### config.mk
export PLATFORM = asap7
export DESIGN_NAME = wb_cdb_arbiter
export DESIGN_NICKNAME = d
export VERILOG_FILES = /design/src/rtl/wb_cdb_arbiter.sv
export SDC_FILE = /design/constraint.sdc
export NUM_CORES = 1
export LEC_CHECK = 0
export BUFFER_PORTS_ARGS = -buffer_cell BUFx2_ASAP7_75t_R
export CORE_ASPECT_RATIO = 0.75
export CORE_MARGIN = 0.75
export CORE_UTILIZATION = 35
export CORNER = BC
export DETAILED_ROUTE_END_ITERATION = 8
export SYNTH_ARGS = -nofsm -noshare
export SYNTH_HDL_FRONTEND = slang
export SYNTH_SLANG_ARGS = --single-unit
export TNS_END_PERCENT = 100
### constraint.sdc
# times in ps, capacitances in fF
create_clock -name clk -period 356 [get_ports clk]
set_clock_uncertainty 5 [all_clocks]
set_input_delay 0 -clock clk [delete_from_list [all_inputs] [get_ports clk]]
set_output_delay 0 -clock clk [all_outputs]
set_load 0.5 [all_outputs]
### src/rtl/wb_cdb_arbiter.sv
// -----------------------------------------------------------------------------
// wb_cdb_arbiter
//
// Purpose:
//   Shares the single writeback / CDB port among the functional units
//   (ALU=0, BR=1, LSU=2). Each FU offers a completed result with valid/ready.
//   At most one FU is granted per cycle. The granted result goes into a 1-entry
//   registered output slot that drives the PRF write, the CDB broadcast and ROB
//   completion.
//   Grants are round-robin. A requester that has waited STARVE_LIMIT cycles is
//   force-granted ahead of the round-robin choice. A branch-mispredict flush
//   empties the slot and blocks grants for that cycle.
//
// Ports:
//   clk, reset            clock; synchronous active-high reset
//   flush_i               recovery flush: drop the held result, no grant
//   fu_valid_i/fu_ready_o per-FU handshake (fu_ready_o is one-hot or zero)
//   fu_tag_i/preg/data/mispred_i
//                         per-FU result fields, FU i at [i*W +: W]
//   wb_valid_o/wb_ready_i output slot handshake
//   wb_tag/preg/data/src_fu/mispred_o
//                         fields of the held result
// -----------------------------------------------------------------------------
module wb_cdb_arbiter #(
   parameter int NUM_FU       = 3,
   parameter int DATA_W       = 32,
   parameter int TAG_W        = 4,
   parameter int PREG_W       = 6,
   parameter int STARVE_LIMIT = 4
) (
   input  logic                       clk,
   input  logic                       reset,
   input  logic                       flush_i,
   input  logic [NUM_FU-1:0]          fu_valid_i,
   output logic [NUM_FU-1:0]          fu_ready_o,
   input  logic [NUM_FU*TAG_W-1:0]    fu_tag_i,
   input  logic [NUM_FU*PREG_W-1:0]   fu_preg_i,
   input  logic [NUM_FU*DATA_W-1:0]   fu_data_i,
   input  logic [NUM_FU-1:0]          fu_mispred_i,
   output logic                       wb_valid_o,
   input  logic                       wb_ready_i,
   output logic [TAG_W-1:0]           wb_tag_o,
   output logic [PREG_W-1:0]          wb_preg_o,
   output logic [DATA_W-1:0]          wb_data_o,
   output logic [$clog2(NUM_FU)-1:0]  wb_src_fu_o,
   output logic                       wb_mispred_o
);

   localparam int SRC_W = $clog2(NUM_FU);
   localparam logic [3:0] AGE_LIMIT = 4'(STARVE_LIMIT);

   logic                slot_free;
   logic [NUM_FU-1:0]   grant;
   logic                grant_any;
   logic [SRC_W-1:0]    grant_idx;
   int                  rr_dist;

   logic                wb_valid_q, wb_valid_d;
   logic [TAG_W-1:0]    wb_tag_q, wb_tag_d;
   logic [PREG_W-1:0]   wb_preg_q, wb_preg_d;
   logic [DATA_W-1:0]   wb_data_q, wb_data_d;
   logic [SRC_W-1:0]    wb_src_fu_q, wb_src_fu_d;
   logic                wb_mispred_q, wb_mispred_d;
   logic [SRC_W-1:0]    rr_ptr_q, rr_ptr_d;
   logic [3:0]          age_q [NUM_FU];
   logic [3:0]          age_d [NUM_FU];

   // The slot can take a new result when it is empty or is being drained this cycle.
   assign slot_free = !wb_valid_q || wb_ready_i;

   // Starved requesters (lowest index first) beat round-robin. The round-robin
   // scan walks distances 0..NUM_FU-1 from rr_ptr. This keeps every vector
   // index a loop constant.
   always_comb begin
      grant_any = 1'b0;
      grant_idx = '0;
      rr_dist   = 0;
      if (!reset && !flush_i && slot_free) begin
         for (int i = 0; i < NUM_FU; i++) begin
            if (!grant_any && fu_valid_i[i] && age_q[i] == AGE_LIMIT) begin
               grant_any = 1'b1;
               grant_idx = SRC_W'(i);
            end
         end
         for (int d = 0; d < NUM_FU; d++) begin
            for (int i = 0; i < NUM_FU; i++) begin
               rr_dist = i - int'(rr_ptr_q);
               if (rr_dist < 0) begin
                  rr_dist = rr_dist + NUM_FU;
               end
               if (!grant_any && fu_valid_i[i] && rr_dist == d) begin
                  grant_any = 1'b1;
                  grant_idx = SRC_W'(i);
               end
            end
         end
      end
      grant = '0;
      for (int i = 0; i < NUM_FU; i++) begin
         grant[i] = grant_any && (grant_idx == SRC_W'(i));
      end
   end

   assign fu_ready_o = grant;

   // Slot update priority: flush, then a new grant, then a drain with no refill.
   always_comb begin
      wb_valid_d   = wb_valid_q;
      wb_tag_d     = wb_tag_q;
      wb_preg_d    = wb_preg_q;
      wb_data_d    = wb_data_q;
      wb_src_fu_d  = wb_src_fu_q;
      wb_mispred_d = wb_mispred_q;
      rr_ptr_d     = rr_ptr_q;
      if (flush_i) begin
         wb_valid_d = 1'b0;
      end else if (grant_any) begin
         wb_valid_d  = 1'b1;
         wb_src_fu_d = grant_idx;
         for (int i = 0; i < NUM_FU; i++) begin
            if (grant[i]) begin
               wb_tag_d     = fu_tag_i[i*TAG_W +: TAG_W];
               wb_preg_d    = fu_preg_i[i*PREG_W +: PREG_W];
               wb_data_d    = fu_data_i[i*DATA_W +: DATA_W];
               wb_mispred_d = fu_mispred_i[i];
            end
         end
         rr_ptr_d = (grant_idx == SRC_W'(NUM_FU - 1)) ? '0 : grant_idx + SRC_W'(1);
      end else if (wb_ready_i && wb_valid_q) begin
         wb_valid_d = 1'b0;
      end
      // An age counts only the cycles a still-valid requester is refused.
      for (int i = 0; i < NUM_FU; i++) begin
         if (flush_i || grant[i] || !fu_valid_i[i]) begin
            age_d[i] = '0;
         end else if (age_q[i] < AGE_LIMIT) begin
            age_d[i] = age_q[i] + 4'd1;
         end else begin
            age_d[i] = age_q[i];
         end
      end
   end

   always_ff @(posedge clk) begin
      if (reset) begin
         wb_valid_q   <= 1'b0;
         wb_tag_q     <= '0;
         wb_preg_q    <= '0;
         wb_data_q    <= '0;
         wb_src_fu_q  <= '0;
         wb_mispred_q <= 1'b0;
         rr_ptr_q     <= '0;
         for (int i = 0; i < NUM_FU; i++) begin
            age_q[i] <= '0;
         end
      end else begin
         wb_valid_q   <= wb_valid_d;
         wb_tag_q     <= wb_tag_d;
         wb_preg_q    <= wb_preg_d;
         wb_data_q    <= wb_data_d;
         wb_src_fu_q  <= wb_src_fu_d;
         wb_mispred_q <= wb_mispred_d;
         rr_ptr_q     <= rr_ptr_d;
         for (int i = 0; i < NUM_FU; i++) begin
            age_q[i] <= age_d[i];
         end
      end
   end

   assign wb_valid_o   = wb_valid_q;
   assign wb_tag_o     = wb_tag_q;
   assign wb_preg_o    = wb_preg_q;
   assign wb_data_o    = wb_data_q;
   assign wb_src_fu_o  = wb_src_fu_q;
   assign wb_mispred_o = wb_mispred_q;

endmodule

* Yosys cells after proc, flatten, opt, wreduce, memory -nomap -nowiden
Memory sizes are Yosys's and may differ from the RTL's.
Cells that the tools add are included.
** Word-level totals
- Register bits :: 48
- Bits in writable memories :: 12
- Output and inout bits :: 49
- Bits in read-only memories :: 0
- Bits in latches :: 0
- Memories :: 1
** Memory list
- age_q :: words 3, width 4, read ports 3, clocked after Yosys merged registers in 0, write ports 3, line 65 : logic [3:0] age_q [NUM_FU];
** Cells by class
- Reduce and logical (&&, ||, !) cells :: 62
- Div/mod/pow operators :: 0
- Multiplexer cells :: 69
- Add/sub/neg operators :: 10
- Order comparisons :: 6
- Multiply operators :: 0
- Bitwise operators :: 4
- Equal/unequal tests :: 11
- Shift operators :: 0
** Operators by type and width (count)
- 32-bit two-way mux :: 9
- 32-bit by 2-bit == test with 1-bit output, second input constant :: 3
- 32-bit by 3-bit == test with 1-bit output, second input constant :: 3
- 32-bit logical NOT :: 3
- 4-bit two-way mux :: 12
- 1-bit two-way mux :: 33
- 1-bit logical AND :: 29
- 2-bit two-way mux :: 12
- 6-bit two-way mux :: 3
- 1-bit logical NOT :: 17
- 3-bit by 3-bit adder with 4-bit output, second input constant :: 3
- 4-bit by 1-bit adder with 4-bit output, second input constant :: 3
- 4-bit by 3-bit == test with 1-bit output, second input constant :: 3
- 4-bit by 3-bit less-than comparator with 1-bit output, second input constant :: 3
- 3-bit by 1-bit less-than comparator with 1-bit output, second input constant :: 3
- 1-bit logical OR :: 7
- 1-bit by 2-bit subtractor with 3-bit output, first input constant :: 2
- 1-bit OR :: 3
- 3-bit AND reduction :: 1
- 3-bit nonzero test :: 1
- 2-bit by 2-bit subtractor with 3-bit output, first input constant :: 1
- 2-bit by 1-bit adder with 2-bit output, second input constant :: 1
- 2-bit by 1-bit == test with 1-bit output, second input constant :: 1
- 2-bit == test, second input constant :: 1
- other kinds (5) :: 5

* Longest topological paths before layout
Gate-level depths: netlist (run 1).
An unclocked memory read counts as a cell.
- Word-level depth :: 66
- Depth in mapped cells :: 10
- Mapped depth without buffers :: 7

* Least setup slack after synthesis (run 1)
No wires, ideal clock.
- Path kind :: register to register
- From :: register rr_ptr_q[0]
- To :: memory age_q[0][2]
- Clock period less this slack :: 244.7 ps
- Setup slack :: 111.3 ps
- Cell stages (with the launch flop) :: 11
- Arrival :: 225.4 ps
- Data required time :: 336.7 ps
- Path through :: DFFHQNx1 BUFx4f XNOR2x1 AO32x1 OR3x1 OR4x1 AND3x1 BUFx4f BUFx4f AO21x1 AOI21x1
** RTL lines
- start, declared :: line 64 : logic [SRC_W-1:0] rr_ptr_q, rr_ptr_d;
- start signal, assigned :: line 163 : rr_ptr_q <= rr_ptr_d;
- end, declared :: line 65

* Final worst setup path (run 1)
- From :: register rr_ptr_q[0]
- To :: output fu_ready_o[0]
** On the way
- Cells in the longest elaborated chain, start to end :: 50
- Elaborated cells on any way between the ends :: 79
- Classes of those cells :: 6 x add/sub; 3 x order compare; 6 x eq/ne; 34 x mux; 30 x reduce/logical
** Ends and longest elaborated chain
- 1-bit by 2-bit subtractor with 3-bit output :: line 87 : rr_dist = i - int'(rr_ptr_q);
- 3-bit by 3-bit adder with 4-bit output or 3-bit by 1-bit less-than comparator with 1-bit output (tied branches) :: line 89, 88
- 32-bit two-way mux :: line 88 : if (rr_dist < 0) begin
- 32-bit two-way mux :: line 78 : if (!reset && !flush_i && slot_free) begin
- 32-bit logical NOT :: line 91 : if (!grant_any && fu_valid_i[i] && rr_dist == d) begin
- 1-bit logical AND :: line 91
- 1-bit two-way mux :: line 91
- 1-bit two-way mux :: line 78
- [... 33 more ...]
- 1-bit two-way mux :: line 91
- 1-bit two-way mux :: line 78
- 1-bit logical NOT :: line 91
- 1-bit logical AND (2 in a row) :: line 91
- 2-bit two-way mux :: line 91
- 2-bit two-way mux :: line 78
- 2-bit logical NOT :: line 100 : grant[i] = grant_any && (grant_idx == SRC_W'(i));
- 1-bit logical AND * :: line 100
- end, declared :: line 35 : output logic [NUM_FU-1:0] fu_ready_o,
Every way passes the cells marked *; elsewhere a longest branch is shown, timed or not. The select of a mux whose other input is x is not followed.

==> summary.txt, run 1 <==
Setup path
  • Worst Setup Start Kind: flip-flop
  • Critical path startpoint: rr_ptr_q[0]$_SDFFE_PP0P_
  • Data arrival time of the critical path: 324 ps
  • Class of the most critical setup path: flip-flop to output port
  • Reg2Reg Launch Point: rr_ptr_q[0]$_SDFFE_PP0P_
  • Crit end category: output port
  • Worst path required time: 351 ps
  • Highest net fanout along the worst path: 44

Cells and area
  • Number of nets in the layout: 942
  • Leading cell type in the layout, fill and taps excluded: BUFx2
  • Commonest cells after routing, fill and taps aside: 376 x BUFx2, 59 x DFFHQNx1, 58 x INVx1
  • Fraction of layout cells with a size suffix above 1: 0.575
  • Post-layout instance count excluding filler cells: roughly 900
  • # fillers: 847
  • Diode insertion count for antenna repair: 0
  • Layout-stage area growth over the synthesis result: 54.6%

Clocking
  • CTS tree: built
  • Number of resized instances in the post-cts repair step: 0
  • Clock latency on the worst-skew pair: 46 ps
  • Number of hold buffers added after CTS: 143
  • # Post-CTS Setup Buffers: 0
  • Number of CTS-inserted buffers: 9
  • CTS root buf: BUFx4
  • Count of clock tree sinks: 59
  • Buffer depth of the longest clock path: 2
  • H-tree depth reported by CTS: 3
  • CTS clock-pin slew for the worst setup and hold paths: 16 ps

Synth
  • Synth Warn #: 2
  • Syn_area_per_cell: 0.116 µm²
  • Synth Register Bits: a little under 60
  • Post-synthesis net count: 590
  • Synth Instances: 454
  • Seq/Total Area, Yosys: 0.327
  • Syn Std Cell Area: approximately 53 µm²
  • Count of unique library cells instantiated by Yosys: 33

Global routing
  • Pin count of the biggest net entering global routing: 46
  • Total overflow reported by the global router: 0
  • First-pass GRT wire length: 2630 µm
  • Via count of the first global-routing pass: 5808
  • Total Routing Usage GR: 0.107

Floorplanning
  • Std-Cell Core Area: about 150 µm²
  • Floorplan die area: 190 µm²
  • Chip width: around 16 µm
  • Die Y-Extent: 12.1 µm
  • Num rows: 39
  • Starting utilization of the core area: 0.353
  • Total I/O pin count: 185

Placed design
  • Total of buffers placed on input and output ports: 184
  • Number of placed cells counting well taps: a little under 700
  • Post-DP HPWL: 1100 µm
  • Routability Congestion: 0.560

STA
  • Relative slew margins: 0.340
  • Worst-margin pin slew: about 210 ps
  • Fmax achieved: 3040 MHz
  • Total Neg Setup Slack: 0 ps
  • Max-slew violations: 0
  • Final cycle utilization of the critical path: 0.923
  • Final number of setup-violating endpoints: 0
  • Hold Violations, Final: 0
  • RSZ-0062 raised after global routing: false
  • Post-layout min period: approximately 330 ps

Hold path
  • Worst Hold Class: primary input to flip-flop
  • Hold Path Origin: fu_tag_i[3]

Power
  • Internal power: ~580 µW
  • Maximum resistive drop on vdd: between 0.002 and 0.003 V
  • Sequential group share of total power: 0.369
  • Power dissipated by switching net loads: 215 µW
  • Pwr per Cell Area: 9810 nW/µm²
  • Net switching share of the total power: 0.269
  • Total design power: 799 µW
  • Share of power burned in the clock network: 0.278
  • Combinational cell fraction of total power: 0.352
  • Leakage dissipation: ~50 nW

Status
  • Outcome: finished clean

Route
  • 1st-iter DRT viols: 157
  • Final routed wire length divided by cell count: roughly 1.9 µm
  • Detailed Route WL: 1680 µm
  • Number of DRC violations after detailed routing: 0
  • Antenna-violating nets left: 0
  • Number of vias after detailed routing: 6038
  • Detailed-routing iteration count for the pre-antenna-repair pass: 3
  • Average vias per placed instance: roughly 6.8

Run
  • Max-cap violation count: 0
## kinds of logic after synthesis
family,share of synthesized area
compound gates,0.304
xor+xnor,0.0216
buf+inv,0.118
flops,0.327
simple gates,0.230
## stage by stage
stage,util,worst slack [ps],hold WS (ps),area [µm²]
finish,0.546,27.5,1.87,81.4
global placement,0.441,76.9,8.59,65.7
detailed placement,0.441,72.1,8.66,65.7
floorplan,-,111,-9.74,52.6
CTS,0.523,44.1,-26.7,78.0
global route,0.546,15.6,0.166,81.4
## layer usage
layer	GRT usage	share of wire	wire (µm)
M4	0.0457	0.13	219
M2	0.239	0.37	622
M7	0	0	0
M3	0.204	0.46	765
M5	0.0337	0.042	70
M6	0	0	0
## critical path, stage by stage, from the launching register on
cell and delay [ps]:
DFFHQNx1 59, INVx2 16, AND3x1 31, AO221x1 21, OA31x2 55, OR2x2 33, AND2x2 17, BUFx2 14
## path summary, 6_finish.rpt
path	end	slack, ps	cells past startpoint
min	wb_tag_o[3]$_SDFFE_PP0P_	2	5
min reg2reg	age_q[0][10]$_SDFFE_PP0N_	33	1
max reg2reg	wb_data_o[8]$_SDFFE_PP0P_	46	8
max	fu_ready_o[0]	27	7
## cells in the mapped netlist
cell      number  share of area
DFFHQNx1      59           0.33
INVx1         58          0.048
OR3x1         51          0.085
AND3x1        50          0.083
OA21x2        47          0.091
AO21x1        46          0.076
AO32x1        44          0.098
BUFx2         29          0.040
NOR2x1        13          0.022
BUFx4f         7          0.016
AND2x2         6          0.010
XNOR2x2        6          0.018
AOI21x1        5          0.011
BUFx3          5         0.0083
NAND2x1        4         0.0066
OR4x1          3         0.0058
AND5x1         2         0.0044
OA211x2        2         0.0044
OAI21x1        2         0.0044
OR2x2          2         0.0033
AO221x1        1         0.0028
AO31x2         1         0.0044
AOI211x1       1         0.0033
AOI221x1       1         0.0039
BUFx6f         1         0.0028
INVx2          1         0.0011
INVx4          1         0.0017
NAND3x1        1         0.0030
NOR3x1         1         0.0030
OA31x2         1         0.0042
OR4x2          1         0.0022
OR5x1          1         0.0022
XNOR2x1        1         0.0033
## sequential cells by signal, indices dropped and copies added, names as in the netlist
register and flops:
age_q 12, wb_data_o 32, wb_src_fu_o 2, wb_mispred_o 1
rr_ptr_q 1, wb_tag_o 4, wb_valid_o 1, wb_preg_o 6
## power groups by stage
| stage | Clock [mW] | Combinational, mW | Sequential (mW) |
|---|---|---|---|
| 5_1_grt | 0.233 | 0.294 | 0.296 |
| 3_5_place_dp | 0 | 0.213 | 0.303 |
| 4_1_cts | 0.226 | 0.263 | 0.295 |
| 2_1_floorplan | 0 | 0.146 | 0.301 |
| 3_3_place_gp | 0 | 0.212 | 0.303 |
| 6_report | 0.222 | 0.282 | 0.295 |
## cell type report
cell class                 instances  area (µm²)  area share
tap                               78        2.27      0.0279
sequential                        59        17.2       0.211
inverter                          60        2.68      0.0330
multi-input combinational        293        29.2       0.359
timing repair buffer             383        28.1       0.345
clock buffer                      15        1.88      0.0231
(Power assumes the default switching activity.)
==> inputs of run 2 (changes only) <==
Settings changed: CAP_MARGIN set to 20, CELL_PAD_IN_SITES_DETAIL_PLACEMENT set to 0, CELL_PAD_IN_SITES_GLOBAL_PLACEMENT set to 1, PLACE_DENSITY_LB_ADDON set to 0.1.
==> summary.txt, run 2 (synthesis gave the netlist of run 1 again) <==
Route
  • Detailed-routing iteration count for the pre-antenna-repair pass: 4 (was 3)
  • Antenna-violating nets left: 0 (unchanged)
  • Number of vias after detailed routing: 6204 (was 6038)
  • Detailed Route WL: 1780 µm (was 1680 µm)
  • M2 wire length: 676 µm (was 622 µm)
  • 1st-iter DRT viols: 113 (was 157)
  • Average vias per placed instance: 6.55 (was 6.80)
  • Routed M4 length: 238 µm (was 219 µm)
  • Number of DRC violations after detailed routing: 0 (unchanged)
  • Final routed wire length divided by cell count: 1.88 µm (was 1.89 µm)
  • M3 routed WL: 804 µm (was 765 µm)

Global routing
  • First-pass GRT wire length: 2690 µm (was 2630 µm)
  • Via count of the first global-routing pass: 5687 (was 5808)
  • Total Routing Usage GR: 0.110 (was 0.107)
  • Pin count of the biggest net entering global routing: 46 (unchanged)
  • Total overflow reported by the global router: 0 (unchanged)

Cells and area
  • Layout-stage area growth over the synthesis result: 62.7% (was 54.6%)
  • Leading cell type in the layout, fill and taps excluded: BUFx2 (unchanged)
  • Number of nets in the layout: 1001 (was 942)
  • Max FFs per register: 32 (unchanged)
  • Commonest cells after routing, fill and taps aside: 436 x BUFx2, 59 x DFFHQNx1, 58 x INVx1 (was 376 x BUFx2, 59 x DFFHQNx1, 58 x INVx1)
  • Fraction of layout cells with a size suffix above 1: 0.604 (was 0.575)
  • Diode insertion count for antenna repair: 0 (unchanged)

Hold path
  • Number of instances on the worst hold path: 5 (unchanged)
  • Worst Hold Class: primary input to flip-flop (unchanged)
  • Hold Path Origin: fu_data_i[54] (was fu_tag_i[3])
  • Hold endpoint: wb_data_o[22]$_SDFFE_PP0P_ (was wb_tag_o[3]$_SDFFE_PP0P_)

Setup path
  • Worst Setup Start Kind: flip-flop (unchanged)
  • Highest net fanout along the worst path: 44 (unchanged)
  • Peak per-stage delay on the critical path: 71 ps (was 59 ps)
  • Class of the most critical setup path: flip-flop to output port (unchanged)
  • Reg2Reg Launch Point: rr_ptr_q[0]$_SDFFE_PP0P_ (unchanged)
  • Data arrival time of the critical path: 309 ps (was 324 ps)
  • R2R Path End: wb_preg_o[1]$_SDFFE_PP0P_ (was wb_data_o[8]$_SDFFE_PP0P_)
  • Worst path required time: 351 ps (about the same)
  • R2R Setup Slk: 48 ps (was 46 ps)
  • Crit end category: output port (unchanged)
  • Cell Chain, Critical Path: INVx2 > AND3x1 > AO221x1 > OA31x2 > OR2x2 > AND2x2 > BUFx2 (unchanged)
  • Path depth of the worst reg2reg path: 9 (was 8)
  • Cell with the biggest individual delay on the critical path: OA31x2 (was DFFHQNx1)

STA
  • RSZ-0062 raised after global routing: false (unchanged)
  • Fmax achieved: 3180 MHz (was 3040 MHz)
  • Post-layout min period: 314 ps (was 329 ps)
  • Total Neg Setup Slack: 0 ps (unchanged)
  • Relative slew margins: 0.336 (was 0.340)
  • Final cycle utilization of the critical path: 0.883 (was 0.923)
  • Final setup slack of the worst path: 41.8 ps (was 27.5 ps)
  • Worst-margin pin slew: 212 ps (was 211 ps)
  • Hold Violations, Final: 0 (unchanged)
  • Final number of setup-violating endpoints: 0 (unchanged)
  • Max-slew violations: 0 (unchanged)

Clocking
  • Count of clock tree sinks: 59 (unchanged)
  • Number of resized instances in the post-cts repair step: 0 (unchanged)
  • CTS root buf: BUFx4 (unchanged)
  • CTS tree: built (unchanged)
  • CTS clock-pin slew for the worst setup and hold paths: 15 ps (was 16 ps)
  • H-tree depth reported by CTS: 3 (unchanged)
  • Number of CTS-inserted buffers: 9 (unchanged)
  • Buffer depth of the longest clock path: 2 (unchanged)
  • Clock latency on the worst-skew pair: 46 ps (about the same)
  • # Post-CTS Setup Buffers: 0 (unchanged)

Floorplanning
  • Chip width: 15.7 µm (unchanged)
  • Floorplan die area: 190 µm² (unchanged)
  • Num rows: 39 (unchanged)
  • Starting utilization of the core area: 0.353 (unchanged)
  • Total I/O pin count: 185 (unchanged)
  • Std-Cell Core Area: 149 µm² (unchanged)
  • Die Y-Extent: 12.1 µm (unchanged)

Status
  • Outcome: finished clean (unchanged)

Run
  • Max-cap violation count: 0 (unchanged)

Placed design
  • Total of buffers placed on input and output ports: 184 (unchanged)
  • Post-DP HPWL: 1070 µm (was 1100 µm)
  • Post-placement setup slack: 73.7 ps (was 72.1 ps)
  • Routability Congestion: 0.567 (was 0.560)

Power
  • Leakage dissipation: 53.0 nW (was 50.6 nW)
  • Pwr per Cell Area: 9580 nW/µm² (was 9810 nW/µm²)
  • Maximum resistive drop on vdd: 0.00269 V (was 0.00282 V)
run 2: how the worst max path moves through the flow:
stage                                           to  depth (start not counted)  slack, ps                     start
after floorplan           age_q[0][2]$_SDFFE_PP0N_                         10        111  rr_ptr_q[0]$_SDFFE_PP0P_
after global placement    age_q[0][0]$_SDFFE_PP0N_                          7         76  rr_ptr_q[0]$_SDFFE_PP0P_
after detailed placement  wb_tag_o[2]$_SDFFE_PP0P_                          7         74  rr_ptr_q[0]$_SDFFE_PP0P_
after CTS                            fu_ready_o[0]                          7         44  rr_ptr_q[0]$_SDFFE_PP0P_
after global routing                 fu_ready_o[0]                          7         29  rr_ptr_q[0]$_SDFFE_PP0P_
final                                fu_ready_o[0]                          7         42  rr_ptr_q[0]$_SDFFE_PP0P_
run 2: what timing repair did:
action / 4_1_cts / 5_1_grt
hold endpoints to repair: 57 / 50
hold buffers: 143 / 107
endpoints found under the setup margin: 0 / 0
run 2: report_power, final:
group | internal [mW] | switching [mW]
registers | 0.286 | 0.00900
logic | 0.182 | 0.120
clock network | 0.130 | 0.0936
total | 0.598 | 0.222
run 2: worst max-delay path, delay by kind of cell, from the launching register on:
family / cells / cell delay [ps]
AO/OA/AOI/OAI: 2 / 92
AND/OR/NAND/NOR: 3 / 79
buffers and inverters: 2 / 29
flip-flops: 1 / 59
run 2: stage by stage:
step	utilization	power (mW)	hold slack, ps	area [µm²]	cells
finish	0.575	0.820	1.55	85.6	947
detailed placement	0.440	0.516	7.90	65.5	682
floorplan	-	0.447	-9.74	52.6	454
CTS	0.522	0.785	-27.0	77.8	840
global route	0.575	0.846	0.0946	85.6	947
global placement	0.440	0.516	8.02	65.5	682
run 2: cell type report:
type | instances | area (µm²)
clock buffers | 15 | 1.88
well taps | 78 | 2.27
flip-flops and latches | 59 | 17.2
multi-input cells | 293 | 29.2
repair buffers | 442 | 32.3
inverters | 60 | 2.68
fillers | 866 | 63.4
run 2: layer usage:
metal | global-route usage | part of all wire | up-vias
M2 | 0.254 | 0.38 | 3177
M7 | 0 | 0 | -
M6 | 0 | 0 | 0
M3 | 0.208 | 0.45 | 487
M4 | 0.0498 | 0.13 | 89
M5 | 0.0295 | 0.032 | 0
M1 | - | - | 2451
==> inputs of run 3 (changes only) <==
Settings changed: CORE_ASPECT_RATIO 0.75 to 1.2, HOLD_SLACK_MARGIN set to 10.0.
Clock period 356 ps to 320 ps, I/O delays scaled along.
==> summary.txt, run 3 (synthesis gave the netlist of run 1 again) <==
STA
  • Final number of setup-violating endpoints: 0 (unchanged)
  • Hold Violations, Final: 0 (unchanged)
  • Total Neg Setup Slack: 0 ps (unchanged)
  • Max-slew violations: 0 (unchanged)
  • Final cycle utilization of the critical path: 0.941
  • RSZ-0062 raised after global routing: false (unchanged)
  • Worst-margin pin slew: 133 ps (was 212 ps)
  • Post-layout min period: 301 ps
  • Final setup slack of the worst path: 18.8 ps (was 41.8 ps)
  • Fmax achieved: 3320 MHz
  • Relative slew margins: 0.583 (was 0.336)

Setup path
  • Worst path required time: 357 ps (was 351 ps)
  • R2R Setup Slk: 19 ps (was 48 ps)
  • Class of the most critical setup path: flip-flop to flip-flop (was flip-flop to output port)
  • Worst Setup Start Kind: flip-flop (unchanged)
  • Crit end category: flip-flop (was output port)
  • Highest net fanout along the worst path: 26 (was 44)
  • Data arrival time of the critical path: 338 ps (was 309 ps)

Global routing
  • Via count of the first global-routing pass: 5839 (was 5687)
  • Total Routing Usage GR: 0.108 (was 0.110)
  • Total overflow reported by the global router: 0 (unchanged)
  • First-pass GRT wire length: 2640 µm (was 2690 µm)
  • Pin count of the biggest net entering global routing: 46 (unchanged)

Placed design
  • Placed standard-cell area: 66.6 µm² (was 65.5 µm²)
  • Post-DP HPWL: 1130 µm (was 1070 µm)
  • Post-placement setup slack: 51.6 ps (was 73.7 ps)
  • Total of buffers placed on input and output ports: 184 (unchanged)
  • Routability Congestion: 0.578 (was 0.567)
  • Number of placed cells counting well taps: 706 (was 682)

Floorplanning
  • Die Y-Extent: 14.9 µm (was 12.1 µm)
  • Starting utilization of the core area: 0.356 (was 0.353)
  • Chip width: 12.7 µm (was 15.7 µm)
  • Std-Cell Core Area: 148 µm² (was 149 µm²)
  • Num rows: 49 (was 39)
  • Floorplan die area: 190 µm² (about the same)
  • Total I/O pin count: 185 (unchanged)

Cells and area
  • # fillers: 880 (was 866)
  • Layout-stage area growth over the synthesis result: 67.9% (was 62.7%)
  • Max FFs per register: 32 (unchanged)
  • Post-layout instance count excluding filler cells: 998 (was 947)
  • Fraction of layout cells with a size suffix above 1: 0.618 (was 0.604)
  • Commonest cells after routing, fill and taps aside: 463 x BUFx2, 59 x DFFHQNx1, 58 x INVx1 (was 436 x BUFx2, 59 x DFFHQNx1, 58 x INVx1)
  • Diode insertion count for antenna repair: 0 (unchanged)
  • Number of nets in the layout: 1032 (was 1001)
  • Fin area: 88.4 µm² (was 85.6 µm²)
  • Leading cell type in the layout, fill and taps excluded: BUFx2 (unchanged)
  • Fraction of the core area covered by cells at the end of the flow: 0.597 (was 0.575)

Hold path
  • Worst Hold Class: primary input to flip-flop (unchanged)

Route
  • Final routed wire length divided by cell count: 1.77 µm (was 1.88 µm)
  • 1st-iter DRT viols: 94 (was 113)
  • Routed M4 length: 155 µm (was 238 µm)
  • Average vias per placed instance: 6.31 (was 6.55)
  • Antenna-violating nets left: 0 (unchanged)
  • Number of DRC violations after detailed routing: 0 (unchanged)
  • M3 routed WL: 900 µm (was 804 µm)
  • M2 wire length: 620 µm (was 676 µm)
  • Detailed-routing iteration count for the pre-antenna-repair pass: 3 (was 4)
  • Number of vias after detailed routing: 6294 (was 6204)
  • Detailed Route WL: 1770 µm (was 1780 µm)

Clocking
  • CTS clock-pin slew for the worst setup and hold paths: 14 ps (was 15 ps)
  • H-tree depth reported by CTS: 3 (unchanged)
  • Buffer depth of the longest clock path: 2 (unchanged)
  • CTS root buf: BUFx4 (unchanged)
  • CTS tree: built (unchanged)
  • Number of CTS-inserted buffers: 9 (unchanged)
  • Count of clock tree sinks: 59 (unchanged)
  • Clock latency on the worst-skew pair: 46 ps (about the same)

Status
  • Outcome: finished clean (unchanged)

Power
  • Maximum resistive drop on vdd: 0.00460 V (was 0.00269 V)
  • Pwr per Cell Area: 10100 nW/µm² (was 9580 nW/µm²)
  • Leakage dissipation: 54.4 nW (was 53.0 nW)

Run
  • Max-cap violation count: 0 (unchanged)
[run 3: changes by cell type in the layout (fill, tap and decap cells not counted)]
cell	delta
BUFx2	+27
INVx3	+1
BUFx3	+2
BUFx12	-2
BUFx4f	+1
BUFx6f	+2
[run 3: area by class of cell]
| cell class | count | area (µm²) | area share |
|---|---|---|---|
| clock inverters | 1 | 0.0729 | 0.000825 |
| repair buffers | 473 | 34.8 | 0.394 |
| multi-input cells | 293 | 29.2 | 0.331 |
| inverters | 60 | 2.68 | 0.0304 |
| flip-flops and latches | 59 | 17.2 | 0.195 |
| well taps | 98 | 2.86 | 0.0323 |
| clock buffers | 14 | 1.53 | 0.0173 |
[run 3: what timing repair did]
item | CTS | global route
gates resized for setup | 0 | 0
hold buffers | 145 | 132
setup buffers | 0 | 0
endpoints found under the hold margin | 59 | 53
[run 3: worst paths after layout]
path / from / end / depth (start not counted)
setup / recovery: rr_ptr_q[0]$_SDFFE_PP0P_ / wb_data_o[21]$_SDFFE_PP0P_ / 10
hold reg to reg: age_q[0][2]$_SDFFE_PP0N_ / age_q[0][2]$_SDFFE_PP0N_ / 1
hold / removal: flush_i / age_q[0][6]$_SDFFE_PP0N_ / 6
setup reg to reg: rr_ptr_q[0]$_SDFFE_PP0P_ / wb_data_o[21]$_SDFFE_PP0P_ / 10
[run 3: critical path, stage by stage (launching register included)]
cell	delay, ps
DFFHQNx1	58
INVx2	16
AND3x1	31
AOI221x1	18
AO31x2	36
BUFx6f	27
AND3x1	21
OR3x1	21
BUFx2	14
AO32x1	21
BUFx2	14
[run 3: metrics by stage]
stage,hold WS (ps),power [mW]
6_report,12.8,0.893
2_1_floorplan,-9.74,0.497
3_5_place_dp,9.41,0.578
5_1_grt,11.7,0.921
3_3_place_gp,9.51,0.577
4_1_cts,-27.3,0.843
[run 3: per-layer routing]
metal	share of wire	global-route usage	vias up
M6	0	0	0
M5	0.050	0.0447	0
M3	0.51	0.228	441
M1	-	-	2513
M2	0.35	0.216	3213
M7	0	0	-
M4	0.088	0.0367	127
[run 3: power breakdown]
group | total, mW | switching [mW] | internal, mW
logic | 0.349 | 0.136 | 0.213
clock network | 0.216 | 0.104 | 0.112
registers | 0.328 | 0.00990 | 0.318
